[src/rtl/moving_average_filter.sv]
// moving_average_filter: sliding-window averager over the last 2**LOG2_DEPTH
// unsigned samples. A circular buffer holds the window and a running sum is
// kept exact with one subtract (oldest sample) and one add (new sample) per
// accepted input. Results are presented behind a valid/ready handshake.
// Optional build macro: MOVING_AVERAGE_ROUND_EN selects round-half-up for the
// average instead of plain truncation; out_sum is the same in both builds.
module moving_average_filter #(
   parameter int DATA_W = 8,
   parameter int LOG2_DEPTH = 3,
   localparam int SUM_W = DATA_W + LOG2_DEPTH
) (
   input  logic              clk,
   input  logic              rst_n,
   input  logic              clear,
   input  logic              in_valid,
   output logic              in_ready,
   input  logic [DATA_W-1:0] in_data,
   output logic              out_valid,
   input  logic              out_ready,
   output logic [DATA_W-1:0] out_data,
   output logic [SUM_W-1:0]  out_sum,
   output logic              window_full
);

   localparam int DEPTH = 2 ** LOG2_DEPTH;
   // A depth-1 window still needs a one-bit pointer; it simply never moves.
   localparam int PTR_W = (LOG2_DEPTH > 0) ? LOG2_DEPTH : 1;
   localparam int CNT_W = LOG2_DEPTH + 1;

   typedef enum logic {
      FILL = 1'b0,
      RUN  = 1'b1
   } state_t;

   state_t state, state_next;

   logic [PTR_W-1:0]  wp, wp_next;
   logic [CNT_W-1:0]  count, count_next;
   logic [SUM_W-1:0]  sum, sum_next;
   logic              out_valid_next;
   logic [DATA_W-1:0] oldest;
   logic              accept;
   logic              consume;

   logic [DATA_W-1:0] window_mem [DEPTH];

   // The output register can take a new result whenever it is empty or being drained.
   assign in_ready = !out_valid || out_ready;
   // clear wins over an offered sample: that sample is dropped, not accepted.
   assign accept   = in_valid && in_ready && !clear;
   assign consume  = out_valid && out_ready;

   // Next-state and datapath update: FILL only adds, RUN retires the oldest sample as well.
   always_comb begin
      state_next     = state;
      wp_next        = wp;
      count_next     = count;
      sum_next       = sum;
      out_valid_next = out_valid;
      oldest         = '0;

      if (clear) begin
         state_next     = FILL;
         wp_next        = '0;
         count_next     = '0;
         sum_next       = '0;
         out_valid_next = 1'b0;
      end else if (accept) begin
         out_valid_next = 1'b1;
         wp_next        = (wp == PTR_W'(DEPTH - 1)) ? '0 : wp + 1'b1;
         unique case (state)
            FILL: begin
               count_next = count + 1'b1;
               if (count_next == CNT_W'(DEPTH)) begin
                  state_next = RUN;
               end
            end
            RUN: begin
               oldest = window_mem[wp];
            end
            default: begin
               state_next = FILL;
            end
         endcase
         // The oldest sample is already part of sum, so the subtraction never underflows.
         sum_next = sum - SUM_W'(oldest) + SUM_W'(in_data);
      end else if (consume) begin
         out_valid_next = 1'b0;
      end
   end

   // State, pointer, count, running sum and result-valid registers.
   always_ff @(posedge clk or negedge rst_n) begin
      if (!rst_n) begin
         state     <= FILL;
         wp        <= '0;
         count     <= '0;
         sum       <= '0;
         out_valid <= 1'b0;
      end else begin
         state     <= state_next;
         wp        <= wp_next;
         count     <= count_next;
         sum       <= sum_next;
         out_valid <= out_valid_next;
      end
   end

   // Window storage has no reset; entries are only read after being written.
   always_ff @(posedge clk) begin
      if (accept) begin
         window_mem[wp] <= in_data;
      end
   end

   assign out_sum     = sum;
   assign window_full = (state == RUN);

`ifdef MOVING_AVERAGE_ROUND_EN
   // Adding half the divisor before the shift gives round-half-up; the extra bit keeps the carry.
   logic [SUM_W:0] rounded;
   assign rounded  = {1'b0, sum} + (SUM_W + 1)'(DEPTH / 2);
   assign out_data = DATA_W'(rounded >> LOG2_DEPTH);
`else
   assign out_data = DATA_W'(sum >> LOG2_DEPTH);
`endif

endmodule

[config.mk]
export PLATFORM = ihp-sg13g2
export DESIGN_NAME = moving_average_filter
export DESIGN_NICKNAME = d
export VERILOG_FILES = /design/src/rtl/moving_average_filter.sv
export SDC_FILE = /design/constraint.sdc
export NUM_CORES = 1
export LEC_CHECK = 0
export ABC_CLOCK_PERIOD_IN_PS = 3300
export BUFFER_PORTS_ARGS = -buffer_cell sg13g2_buf_2
export CORE_MARGIN = 20
export CORE_UTILIZATION = 40
export CTS_CLUSTER_SIZE = 4
export DETAILED_ROUTE_END_ITERATION = 10
export REMOVE_ABC_BUFFERS = 1
export SLEW_MARGIN = 40
export SYNTH_ARGS = -nofsm -noshare
export SYNTH_HDL_FRONTEND = slang
export SYNTH_SLANG_ARGS = --single-unit
[constraint.sdc]
create_clock -name clk -period 3.3 [get_ports clk]
set_input_delay 0.495 -clock clk [delete_from_list [all_inputs] [get_ports clk]]
set_output_delay 0.495 -clock clk [all_outputs]
set_load 0.03 [all_outputs]
== Yosys cells after proc, flatten, opt, wreduce, memory -nomap -nowiden ==
Memory sizes are Yosys's and may differ from the RTL's.
Index checks and enable logic that the tools add are counted.

* RAM bits: 64
* Register bits after elaboration: 20
* Word-level logic and storage cells: 42
* Memories kept: 1
* Output and inout bits: 22

* Reduce and logical (&&, ||, !) cells: 9
* $add $sub $neg: 4
* Eq/ne operators: 3
* Mux-type cells: 20

{| class="wikitable"
|+ Memory list
! name !! words !! bits a word !! read ports !! clocked after Yosys merged registers in !! write ports !! RTL line !! source
|-
| window_mem || 8 || 8 || 1 || 0 || 1 || 45 || <nowiki>logic [DATA_W-1:0] window_mem [DEPTH];</nowiki>
|}

{| class="wikitable"
|+ Operators with widths
! operator !! count
|-
| 2-to-1 mux 8 bit || 3
|-
| 2-to-1 mux 11 bit || 2
|-
| 2-to-1 mux 4 bit || 3
|-
| adder 11 x 8 -> 11 bit || 1
|-
| subtractor 11 x 8 -> 11 bit || 1
|-
| 2-to-1 mux 1 bit || 9
|-
| 2-to-1 mux 3 bit || 3
|-
| adder 4 x 1 -> 4 bit (second input constant) || 1
|-
| == test 4 bit (second input constant) || 1
|-
| adder 3 x 1 -> 3 bit (second input constant) || 1
|-
| == test 3 bit (second input constant) || 1
|-
| logical AND 1 bit || 3
|-
| nonzero test 3 bit || 1
|-
| logical NOT 1 bit || 2
|-
| != test 2 bit (second input constant) || 1
|-
| AND reduction 2 bit || 1
|-
| nonzero test 2 bit || 1
|-
| logical OR 1 bit || 1
|}

== Logic depth before layout (Yosys ltp) ==
Gate-level depths: netlist (run 1).

* Depth in word-level cells: 10
* Depth in mapped cells: 16
* Depth with buffers taken out: 12

== Least setup slack after synthesis (run 1) ==
No wires, ideal clock.

* Path type: register to register
* From: register wp[1]
* To: register sum[9], in the netlist out_sum[9]
* Stages on the path, launching flop included: 15
* Path buffers: 2
* Slack: 1.120 ns
* Data arrival time: 2.062 ns
* Required time: 3.182 ns
* Period minus slack after synthesis: 2.180 ns
* Setup time: 0.118 ns
* Cell sequence: dfrbpq_1 -> buf_8 -> mux2_1 -> mux2_1 -> a221oi_1 -> o21ai_1 -> a21o_1 -> a221oi_1 -> nor4_2 -> a221oi_1 -> buf_4 -> a21oi_2 -> nor4_2 -> mux2_1 -> mux2_1

* Longest elaborated chain between the ends: 8

{| class="wikitable"
|+ RTL lines
! what !! RTL line !! source
|-
| start: declaration || 37 || <nowiki>logic [PTR_W-1:0] wp, wp_next;</nowiki>
|-
| start signal: assignment || 102 || <nowiki>wp <= wp_next;</nowiki>
|-
| memory read (8 x 8 bit) || -- ||
|-
| 2-to-1 mux 8 bit || 71 || <nowiki>unique case (state)</nowiki>
|-
| 2-to-1 mux 8 bit || 68 || <nowiki>end else if (accept) begin</nowiki>
|-
| 2-to-1 mux 8 bit || 62 || <nowiki>if (clear) begin</nowiki>
|-
| subtractor 11 x 8 -> 11 bit || 86 || <nowiki>sum_next = sum - SUM_W'(oldest) + SUM_W'(in_data);</nowiki>
|-
| adder 11 x 8 -> 11 bit || 86 ||
|-
| 2-to-1 mux 11 bit || 68 ||
|-
| 2-to-1 mux 11 bit || 62 ||
|-
| end signal: assignment || 104 || <nowiki>sum <= sum_next;</nowiki>
|-
| end: declaration || 39 || <nowiki>logic [SUM_W-1:0] sum, sum_next;</nowiki>
|}

No other way between the ends. The select of a mux whose other input is x is not followed.
A chain may end at the register's enable or synchronous reset.

== Worst setup path in the final report (run 1) ==
* From: register wp[2]
* To: register sum[9], in the netlist out_sum[9]

The elaborated chain is that of the path after synthesis.

==> results.md, run 1 <==
- Outcome: finished with violations
- Failing checks: fanout limit
- CP startpoint kind: flip-flop
- Largest net degree at the start of global routing: 17
- Hold Path Class: reg2reg
- TritonCTS buffer count: 17
- Part of the power in registers: 51.4%
- DRC viols: 0
- Commonest non-fill, non-tap cells in the layout: mux2_1, dfrbpq_1, tiehi, nor2_1, buf_2
- WL per Instance: 26.9 um
- Crit. Startpoint: wp[2]$_DFFE_PN0P_
- Relative slew slack: 70.9%
- Critical Path RT: 3.48 ns
- Max-fanout violation count: 1
- Worst R2R Start: wp[2]$_DFFE_PN0P_
- Flops & latches, synth: 84
- Vias/cell: 5.80
- Clock network power share: 32.6%
- Hold WS: 0.315 ns
- Least-Margin Pin Slew: 0.730 ns
- P_leak: 749 nW
- Layout cell share with drive strength beyond 1: 10.7%
- CTS tree: built
- Setup Buffers After CTS: 0
- Setup TNS: 0 ns
- R2r setup slk: 0.46 ns
- Critical path arrival: 3.02 ns
- Via count: 3265
- Overall Global Routing Usage: 6.04%
- DRT antenna net count: 0
- Initial DRC Count: 153
- Die area: 0.0349 mm2
- Net Switching: 0.000671 W
- Die Span Y: 187 um
- Crit path to: out_sum[9]$_DFFE_PN0P_
- Core box area: 0.0210 mm2
- Worst setup margin: 0.462 ns
- Max-Cap Viols: 0
- I/O pin count: 35
- Tap cells: 0
- CTS max path bufs: 2
- Top FF cell, synth: dfrbpq_1
- Most common cell after layout, fill and taps aside: mux2_1
- Net count reported at finish: 566
- Yosys cell types: 33
- Cell Int Power: 0.00261 W
- Total Power: 0.00328 W
- Initial antenna violation count: 0
- Yosys Warn Count: 1
- Chip width: 187 um
- Pwr dens: 330 mW/mm2
- Synth area leader: dfrbpq_1
- Clk root buf: buf_8
- # hold bufs at CTS: 0
- Post-route cell area: 0.00996 mm2
- Worst hold stages: 1
- CP Max Fanout: 8
- DP Wirelength: 11300 um
- Worst-Skew Late Latency: 0.30 ns
- Skew final: 0.00861 ns
- Cell Area, Placed: 0.00914 mm2
- Routability cong.: 0.484
- First-pass GRT wire length: 23500 um
- Avg Cell Area, Syn: 19.0 um2
- H-tree depth: 4
- Fin crit period: 2.84 ns
- Syn Inst Count: 453
- Number of global-route vias before repair: 3450
- Initial core utilization: 41.0%
- N_diodes: 0
- Top post-synthesis cells by area: dfrbpq_1, mux2_1, nor2_1
- FF-to-FF End: out_sum[9]$_DFFE_PN0P_
- Num rows: 38
- Maximum VDD drop: 0.00512 V
- Sequential-to-total area share from yosys stat: 47.8%
- Clk sinks: 84
- Final setup fails: 0
- Max Clock Freq: 0.352 GHz
- Cell Area, Synth: 0.00862 mm2
- Initial DRT Pass Iterations: 4
- Synthesis-to-layout area growth: 15.5%
- Port Buffers: 34
- RSZ-0062 raised after global routing: false
- Final Max Slew Viols: 0
- Post_cts resized: 0
- Worst slack, placed: 0.469 ns
- Switching Fraction: 20.4%
- CP endpoint kind: flip-flop
- Comb pwr share: 16.0%
- Post-synth top area share: 47.8%
- Reg2reg path depth: 14
- Tcrit/Tclk final: 86.0%
- Clk slew on worst S/H paths: 0.03 ns
- Total global routing overflow: 0
- Worst Path Class, Setup: reg2reg
- Total Wirelength: 15100 um
- Final count of hold timing violations: 0
- FILL cells: 1210
==> worst min path at each step <==
stage / from / slack (ns) / end
finish: window_mem[7][4]$_DFFE_PP_ / 0.31 / window_mem[7][4]$_DFFE_PP_
global route: window_mem[0][0]$_DFFE_PP_ / 0.33 / window_mem[0][0]$_DFFE_PP_
CTS: window_mem[7][4]$_DFFE_PP_ / 0.32 / window_mem[7][4]$_DFFE_PP_
detailed placement: window_mem[0][5]$_DFFE_PP_ / 0.31 / window_mem[0][5]$_DFFE_PP_
global placement: window_mem[2][7]$_DFFE_PP_ / 0.31 / window_mem[2][7]$_DFFE_PP_
floorplan: window_mem[5][3]$_DFFE_PP_ / 0.30 / window_mem[5][3]$_DFFE_PP_
==> cell families (layout without fill, tap and decap cells) <==
logic type             count (synthesis)  in the layout  share of synthesized area [%]
other                                  1             64                         0.0842
buffers and inverters                 55            102                           5.92
multiplexers                          91             91                           20.6
flip-flops                            84             84                           47.8
AND/OR/NAND/NOR                      141            141                           14.4
XOR/XNOR                              29             29                           4.89
AO/OA/AOI/OAI                         52             52                           6.42
==> critical path, stage by stage, from the launching register on <==
cell	delay, ns
dfrbpq_1	0.23
buf_2	0.18
buf_1	0.27
nor2_1	0.11
a22oi_1	0.10
a21oi_1	0.10
o21ai_1	0.19
xnor2_1	0.15
o21ai_1	0.10
and2_1	0.09
a221oi_1	0.46
a21oi_1	0.14
nor4_2	0.23
mux2_1	0.22
mux2_1	0.13
==> registers in the layout, indices dropped and copies added, names as in the netlist <==
signal and count:
window_mem 64, window_full 1, out_valid 1, wp 3, count 4, out_sum 11
==> through the flow <==
step	utilization [%]	instances
after floorplan	-	472
after global placement	43.5	534
after detailed placement	43.5	534
after CTS	47.3	563
after global routing	47.3	563
final	47.3	563
==> layout make-up <==
type | instances | area, um2 | share of cell area, %
clock buffer | 17 | 749 | 7.53
clock inverter | 12 | 65.3 | 0.656
inverter | 11 | 61.7 | 0.620
multi-input combinational | 313 | 3980 | 40.0
sequential | 84 | 4120 | 41.3
tie | 64 | 464 | 4.67
timing repair buffer | 62 | 515 | 5.18
==> layer usage <==
metal	vias to the layer above	global-route usage (%)	routed length [um]
Metal2	1464	14.2	7970
Metal5	-	0	0
Metal3	41	10.3	6910
Metal1	1760	-	-
Metal4	0	0.104	263
==> cells in the mapped netlist, drive strengths merged (5+ instances only) <==
| master | count |
|---|---|
| nor2 | 38 |
| a21oi | 21 |
| a221oi | 8 |
| nand3 | 5 |
| buf | 44 |
| mux4 | 6 |
| nand2 | 30 |
| nor2b | 14 |
| xor2 | 11 |
| a21o | 5 |
| or2 | 5 |
| nand3b | 8 |
| mux2 | 85 |
| a22oi | 5 |
| inv | 11 |
| nand2b | 11 |
| o21ai | 13 |
| xnor2 | 18 |
| dfrbpq | 84 |
| and2 | 17 |
==> power by group through the flow <==
stage	sequential [W]	clock [W]	combinational (W)
after floorplan	0.00172	0	0.000347
after global placement	0.00169	0	0.000517
after detailed placement	0.00170	0	0.000523
after CTS	0.00169	0.00109	0.000527
after global routing	0.00170	0.00112	0.000576
final	0.00169	0.00107	0.000525
Note: power is estimated with default switching activity, not from simulation.
==> run 2, diff against run 1 <==
--- a/config.mk
+++ b/config.mk
@@ -5,7 +5,7 @@
 export SDC_FILE = /design/constraint.sdc
 export NUM_CORES = 1
 export LEC_CHECK = 0
-export ABC_CLOCK_PERIOD_IN_PS = 3300
+export ABC_CLOCK_PERIOD_IN_PS = 2600
 export BUFFER_PORTS_ARGS = -buffer_cell sg13g2_buf_2
 export CORE_MARGIN = 20
 export CORE_UTILIZATION = 40
==> constraint.sdc (replaced) <==
create_clock -name clk -period 2.6 [get_ports clk]
set_input_delay 0.39 -clock clk [delete_from_list [all_inputs] [get_ports clk]]
set_output_delay 0.39 -clock clk [all_outputs]
set_load 0.03 [all_outputs]
==> run 2 against run 1 <==
Effect of this change:
- the run still ends with fanout limit unresolved
- fmax increased by 17%
- core utilization is 0.56 points higher
- die area stayed put
- critical endpoint is now out_sum[10]$_DFFE_PN0P_
- largest power group unchanged
==> results.md, run 2 (synthesized netlist as in run 1, its figures left out) <==
- Outcome: finished with violations
- Failing checks: fanout limit
- H-tree depth: 4
- DRT antenna net count: 0
- FF-to-FF End: out_sum[10]$_DFFE_PN0P_
- Switching Fraction: 20.6%
- Reg with most FFs: window_mem
- Reg2reg path depth: 15
- Clk root buf: buf_8
- R2r setup slk: 0.17 ns
- Layout cell share with drive strength beyond 1: 11.4%
- Part of the power in registers: 51.2%
- Crit path to: out_sum[10]$_DFFE_PN0P_
- CP Max Fanout: 8
- First-pass GRT wire length: 23800 um
- I/O pin count: 35
- Total global routing overflow: 0
- Cells after DPL: 547
- DRC viols: 0
- CP endpoint kind: flip-flop
- Hold Path Class: in2reg
- Initial antenna violation count: 0
- Max-fanout violation count: 1
- Initial DRC Count: 176
- Final setup fails: 0
- Tap cells: 0
- Clk slew on worst S/H paths: 0.03 ns
- Most common cell after layout, fill and taps aside: mux2_1
- # hold bufs at CTS: 0
- P_leak: 742 nW
- Non-Filler Instances: 577
- Critical path arrival: 2.61 ns
- Critical Path RT: 2.79 ns
- N_diodes: 0
- Worst R2R Start: wp[1]$_DFFE_PN0P_
- TritonCTS buffer count: 17
- Total Wirelength: 15600 um
- Crit. Startpoint: wp[1]$_DFFE_PN0P_
- WL per Instance: 27.0 um
- Largest net degree at the start of global routing: 17
- Num rows: 38
- DP Wirelength: 11800 um
- Max reg flops: 64
- Via count: 3389
- Die Span Y: 187 um
- Metal3 WL post-DR: 6890 um
- Relative slew slack: 81.6%
- Least-Margin Pin Slew: 0.462 ns
- Worst-Skew Late Latency: 0.30 ns
- Cell Int Power: 0.00332 W
- Net count reported at finish: 580
- Pwr dens: 415 mW/mm2
- Commonest non-fill, non-tap cells in the layout: mux2_1, dfrbpq_1, tiehi, buf_2, nor2_1
- Max Clock Freq: 0.412 GHz
- Initial DRT Pass Iterations: 4
- Chip width: 187 um
- Wire length on Metal2: 8330 um
- Worst Path Class, Setup: reg2reg
- Fin crit period: 2.43 ns
- Synthesis-to-layout area growth: 16.9%
- Vias/cell: 5.87
- Core box area: 0.0210 mm2
- Routability cong.: 0.487
- Port Buffers: 34
- Initial core utilization: 41.0%
- Hold WS: 0.278 ns
- Net Switching: 0.000864 W
- Comb pwr share: 16.2%
- Die area: 0.0349 mm2
- Metal4 wire len: 352 um
- Number of global-route vias before repair: 3466
- CP startpoint kind: flip-flop
- Final Max Slew Viols: 0
- Skew final: 0.00937 ns
- Max-Cap Viols: 0
- RSZ-0062 raised after global routing: false
- Overall Global Routing Usage: 6.15%
- Final count of hold timing violations: 0
- CTS tree: built
- CTS max path bufs: 2
- Tcrit/Tclk final: 93.4%
- Clk sinks: 84
- Maximum VDD drop: 0.0575 V
- Clock network power share: 32.6%
run 2: cell types whose count changed in the layout (fill, tap and decap cells not counted):
cell,change
buf_1,+8
buf_4,+1
buf_2,+5
run 2: power by group through the flow:
stage	combinational [W]	sequential [W]	clock, W
after global routing	0.000737	0.00216	0.00144
after floorplan	0.000441	0.00219	0
after CTS	0.000674	0.00214	0.00139
after global placement	0.000656	0.00215	0
final	0.000677	0.00214	0.00137
after detailed placement	0.000670	0.00216	0
run 2: critical path: stages, from the launching register on:
cell,delay [ns]
dfrbpq_1,0.24
buf_4,0.17
buf_1,0.15
nor2b_1,0.16
a22oi_1,0.11
nor2_1,0.08
o21ai_1,0.12
xnor2_1,0.14
or2_1,0.14
and2_1,0.08
a221oi_1,0.15
buf_2,0.13
a21oi_2,0.04
nor4_2,0.24
mux2_1,0.23
mux2_1,0.13
run 2: cell type report:
class / count / area [um2]
Inverter: 11 / 61.7
Clock inverter: 12 / 65.3
Multi-Input combinational cell: 313 / 3980
Fill cell: 1210 / 11000
Sequential cell: 84 / 4120
Timing Repair Buffer: 76 / 633
Tie cell: 64 / 464
Clock buffer: 17 / 749
run 2: stage by stage:
stage	setup TNS (ns)	total power [W]	cell area [um2]	worst slack, ns	util [%]
floorplan	-0.206	0.00263	8630	-0.0688	-
global placement	0	0.00281	9240	0.123	43.9
detailed placement	0	0.00283	9240	0.0481	43.9
CTS	0	0.00421	10100	0.0174	47.8
global route	0	0.00433	10100	0.0112	47.9
finish	0	0.00418	10100	0.172	47.9
run 2: worst min-delay path by stage:
stage               cells past startpoint  slack, ns                         end                        from
CTS                                     3       0.27       out_valid$_DFFE_PN0P_                    in_valid
global route                            3       0.28       out_valid$_DFFE_PN0P_                    in_valid
global placement                        1       0.31  window_mem[6][7]$_DFFE_PP_  window_mem[6][7]$_DFFE_PP_
floorplan                               1       0.30  window_mem[5][3]$_DFFE_PP_  window_mem[5][3]$_DFFE_PP_
finish                                  3       0.28       out_valid$_DFFE_PN0P_                    in_valid
detailed placement                      1       0.31  window_mem[7][6]$_DFFE_PP_  window_mem[7][6]$_DFFE_PP_
run 2: layer usage:
metal	part of all wire (%)	GRT usage (%)
Metal3	44	10.0
Metal5	0	0
Metal2	53	15.0
Metal4	2.3	0.104
run 2: what timing repair did:
item / in CTS / in global routing
gates resized for setup: 0 / 4
setup buffers: 0 / 1
endpoints found under the setup margin: 0 / 4
==> run 3, diff against run 2 <==
--- a/config.mk
+++ b/config.mk
@@ -6,11 +6,11 @@
 export NUM_CORES = 1
 export LEC_CHECK = 0
 export ABC_CLOCK_PERIOD_IN_PS = 2600
-export BUFFER_PORTS_ARGS = -buffer_cell sg13g2_buf_2
 export CORE_MARGIN = 20
 export CORE_UTILIZATION = 40
 export CTS_CLUSTER_SIZE = 4
 export DETAILED_ROUTE_END_ITERATION = 10
+export DONT_BUFFER_PORTS = 1
 export REMOVE_ABC_BUFFERS = 1
 export SLEW_MARGIN = 40
 export SYNTH_ARGS = -nofsm -noshare
==> run 3 against run 2 <==
Effect of this change:
- the flow still finishes with violations (fanout limit)
- setup slack lost 0.032 ns
- first-iteration DRC count shrank 2.8%
- register-to-register slack lost 0.03 ns
- sequential share of layout area grew 1.5 points
- non-clock buffer count shrank 43
- die area is the same
- sequential power grew 2%
- combinational power shrank 16%
- core utilization shrank 1.7 points
==> results.md, run 3 (synthesized netlist as in run 1, its figures left out) <==
- DP Wirelength: 11000 um
- Failing checks: fanout limit
- Initial antenna violation count: 0
- Num rows: 38
- Critical Path RT: 2.77 ns
- Chip width: 187 um
- DRC viols: 0
- Final count of hold timing violations: 0
- Clk slew on worst S/H paths: 0.03 ns
- Routability cong.: 0.476
- Total Wirelength: 14700 um
- Worst Path Class, Setup: reg2reg
- Max incr delay on CP: 0.26 ns
- Commonest non-fill, non-tap cells in the layout: mux2_1, dfrbpq_1, tiehi, nor2_1, nand2_1
- Max-Cap Viols: 0
- Max reg flops: 64
- Maximum VDD drop: 0.00434 V
- Reg with most FFs: window_mem
- Initial core utilization: 41.0%
- N_diodes: 0
- Overall Global Routing Usage: 5.98%
- Net count reported at finish: 537
- First-pass GRT wire length: 23300 um
- Critical Path, Cell by Cell: buf_4 > mux2_1 > a221oi_1 > o21ai_1 > nand2_1 > xnor2_1 > a21oi_1 > nor4_2 > a221oi_1 > buf_2 > buf_1 > or4_1 > and4_1 > a21oi_1 > nand3b_1
- Synthesis-to-layout area growth: 12.7%
- Fin crit period: 2.46 ns
- Tcrit/Tclk final: 94.6%
- Total global routing overflow: 0
- Least-Margin Pin Slew: 0.362 ns
- Clk sinks: 84
- CTS tree: built
- Die Span Y: 187 um
- Core box area: 0.0210 mm2
- Register area: 0.00412 mm2
- Max-fanout violation count: 1
- DRT antenna net count: 0
- CP Max Fanout: 8
- Skew final: 0.00346 ns
- Hold Path Class: in2reg
- Critical path arrival: 2.63 ns
- CP delay by family, top: simple AND/OR/NAND/NOR gates
- CP max stage cell: dfrbpq_1
- Die area: 0.0349 mm2
- Worst-Skew Late Latency: 0.29 ns
- TritonCTS buffer count: 17
- Port Buffers: 0
- Vias/cell: 6.17
- Final setup fails: 0
- Pwr dens: 424 mW/mm2
- Tap cells: 0
- Outcome: finished with violations
- Clk root buf: buf_8
- Final Max Slew Viols: 0
- Non-Filler Instances: 534
- Buf/Inv on CP: 3
- WL per Instance: 27.5 um
- Layout cell share with drive strength beyond 1: 6.93%
- RSZ-0062 raised after global routing: true
- CP endpoint kind: flip-flop
- I/O pin count: 35
- CP startpoint kind: flip-flop
- Via count: 3297
- P_leak: 767 nW
- FILL cells: 1200
- Fin util: 46.2%
- Max Clock Freq: 0.406 GHz
- Initial DRT Pass Iterations: 5
- Initial DRC Count: 171
- Cells after DPL: 502
- Area taken by multi-input logic gates: 0.00398 mm2
- Relative slew slack: 85.6%
- H-tree depth: 4
- Number of global-route vias before repair: 3407
- Most common cell after layout, fill and taps aside: mux2_1
- Largest net degree at the start of global routing: 25
- CTS max path bufs: 2
[run 3: cell types whose count changed in the layout (fill, tap and decap cells not counted), sizes merged]
| cell | delta |
|---|---|
| buf | -43 |
[run 3: metal layers]
layer | track usage [%] | wire (um)
Metal2 | 14.5 | 7520
Metal3 | 9.87 | 6700
Metal4 | 0.0130 | 462
Metal5 | 0 | 0
[run 3: worst paths after layout]
kind | slack [ns] | cells after the start | from | end
worst min register to register | 0.32 | 1 | window_mem[6][1]$_DFFE_PP_ | window_mem[6][1]$_DFFE_PP_
worst max-delay path | 0.14 | 15 | wp[2]$_DFFE_PN0P_ | out_sum[7]$_DFFE_PN0P_
min in group asynchronous | 0.19 | 0 | rst_n | out_valid$_DFFE_PN0P_
worst max register to register | 0.14 | 15 | wp[2]$_DFFE_PN0P_ | out_sum[7]$_DFFE_PN0P_
max in group asynchronous | 2.38 | 0 | rst_n | wp[0]$_DFFE_PN0P_
worst min-delay path | 0.15 | 1 | clear | out_valid$_DFFE_PN0P_
[run 3: what timing repair did]
| action | 4_1_cts | 5_1_grt |
|---|---|---|
| resized for setup | 0 | 3 |
| endpoints found under the setup margin | 0 | 5 |
| hold buffers | 0 | 0 |
| setup buffers | 0 | 3 |
[run 3: report_power, final]
part | internal, W | switching [W]
clock network | 0.000934 | 0.000430
registers | 0.00204 | 0.000146
logic | 0.000314 | 0.000257
[run 3: through the flow]
| step | setup WS, ns | instance area, um2 | total power, W | TNS (ns) | hold WS, ns |
|---|---|---|---|---|---|
| after floorplan | -0.0688 | 8630 | 0.00263 | -0.206 | 0.298 |
| after global placement | 0.165 | 8860 | 0.00274 | 0 | 0.308 |
| after detailed placement | 0.0443 | 8860 | 0.00276 | 0 | 0.309 |
| after CTS | 0.0120 | 9670 | 0.00413 | 0 | 0.142 |
| after global routing | -0.0315 | 9710 | 0.00426 | -0.0315 | 0.138 |
| final | 0.140 | 9710 | 0.00412 | 0 | 0.147 |
[run 3: cell type report]
cell class | count | area share [%]
inverter | 11 | 0.635
clock buffer | 17 | 7.72
clock inverter | 12 | 0.673
multi-input combinational | 313 | 41.0
timing repair buffer | 33 | 2.77
tie | 64 | 4.78
sequential | 84 | 42.4
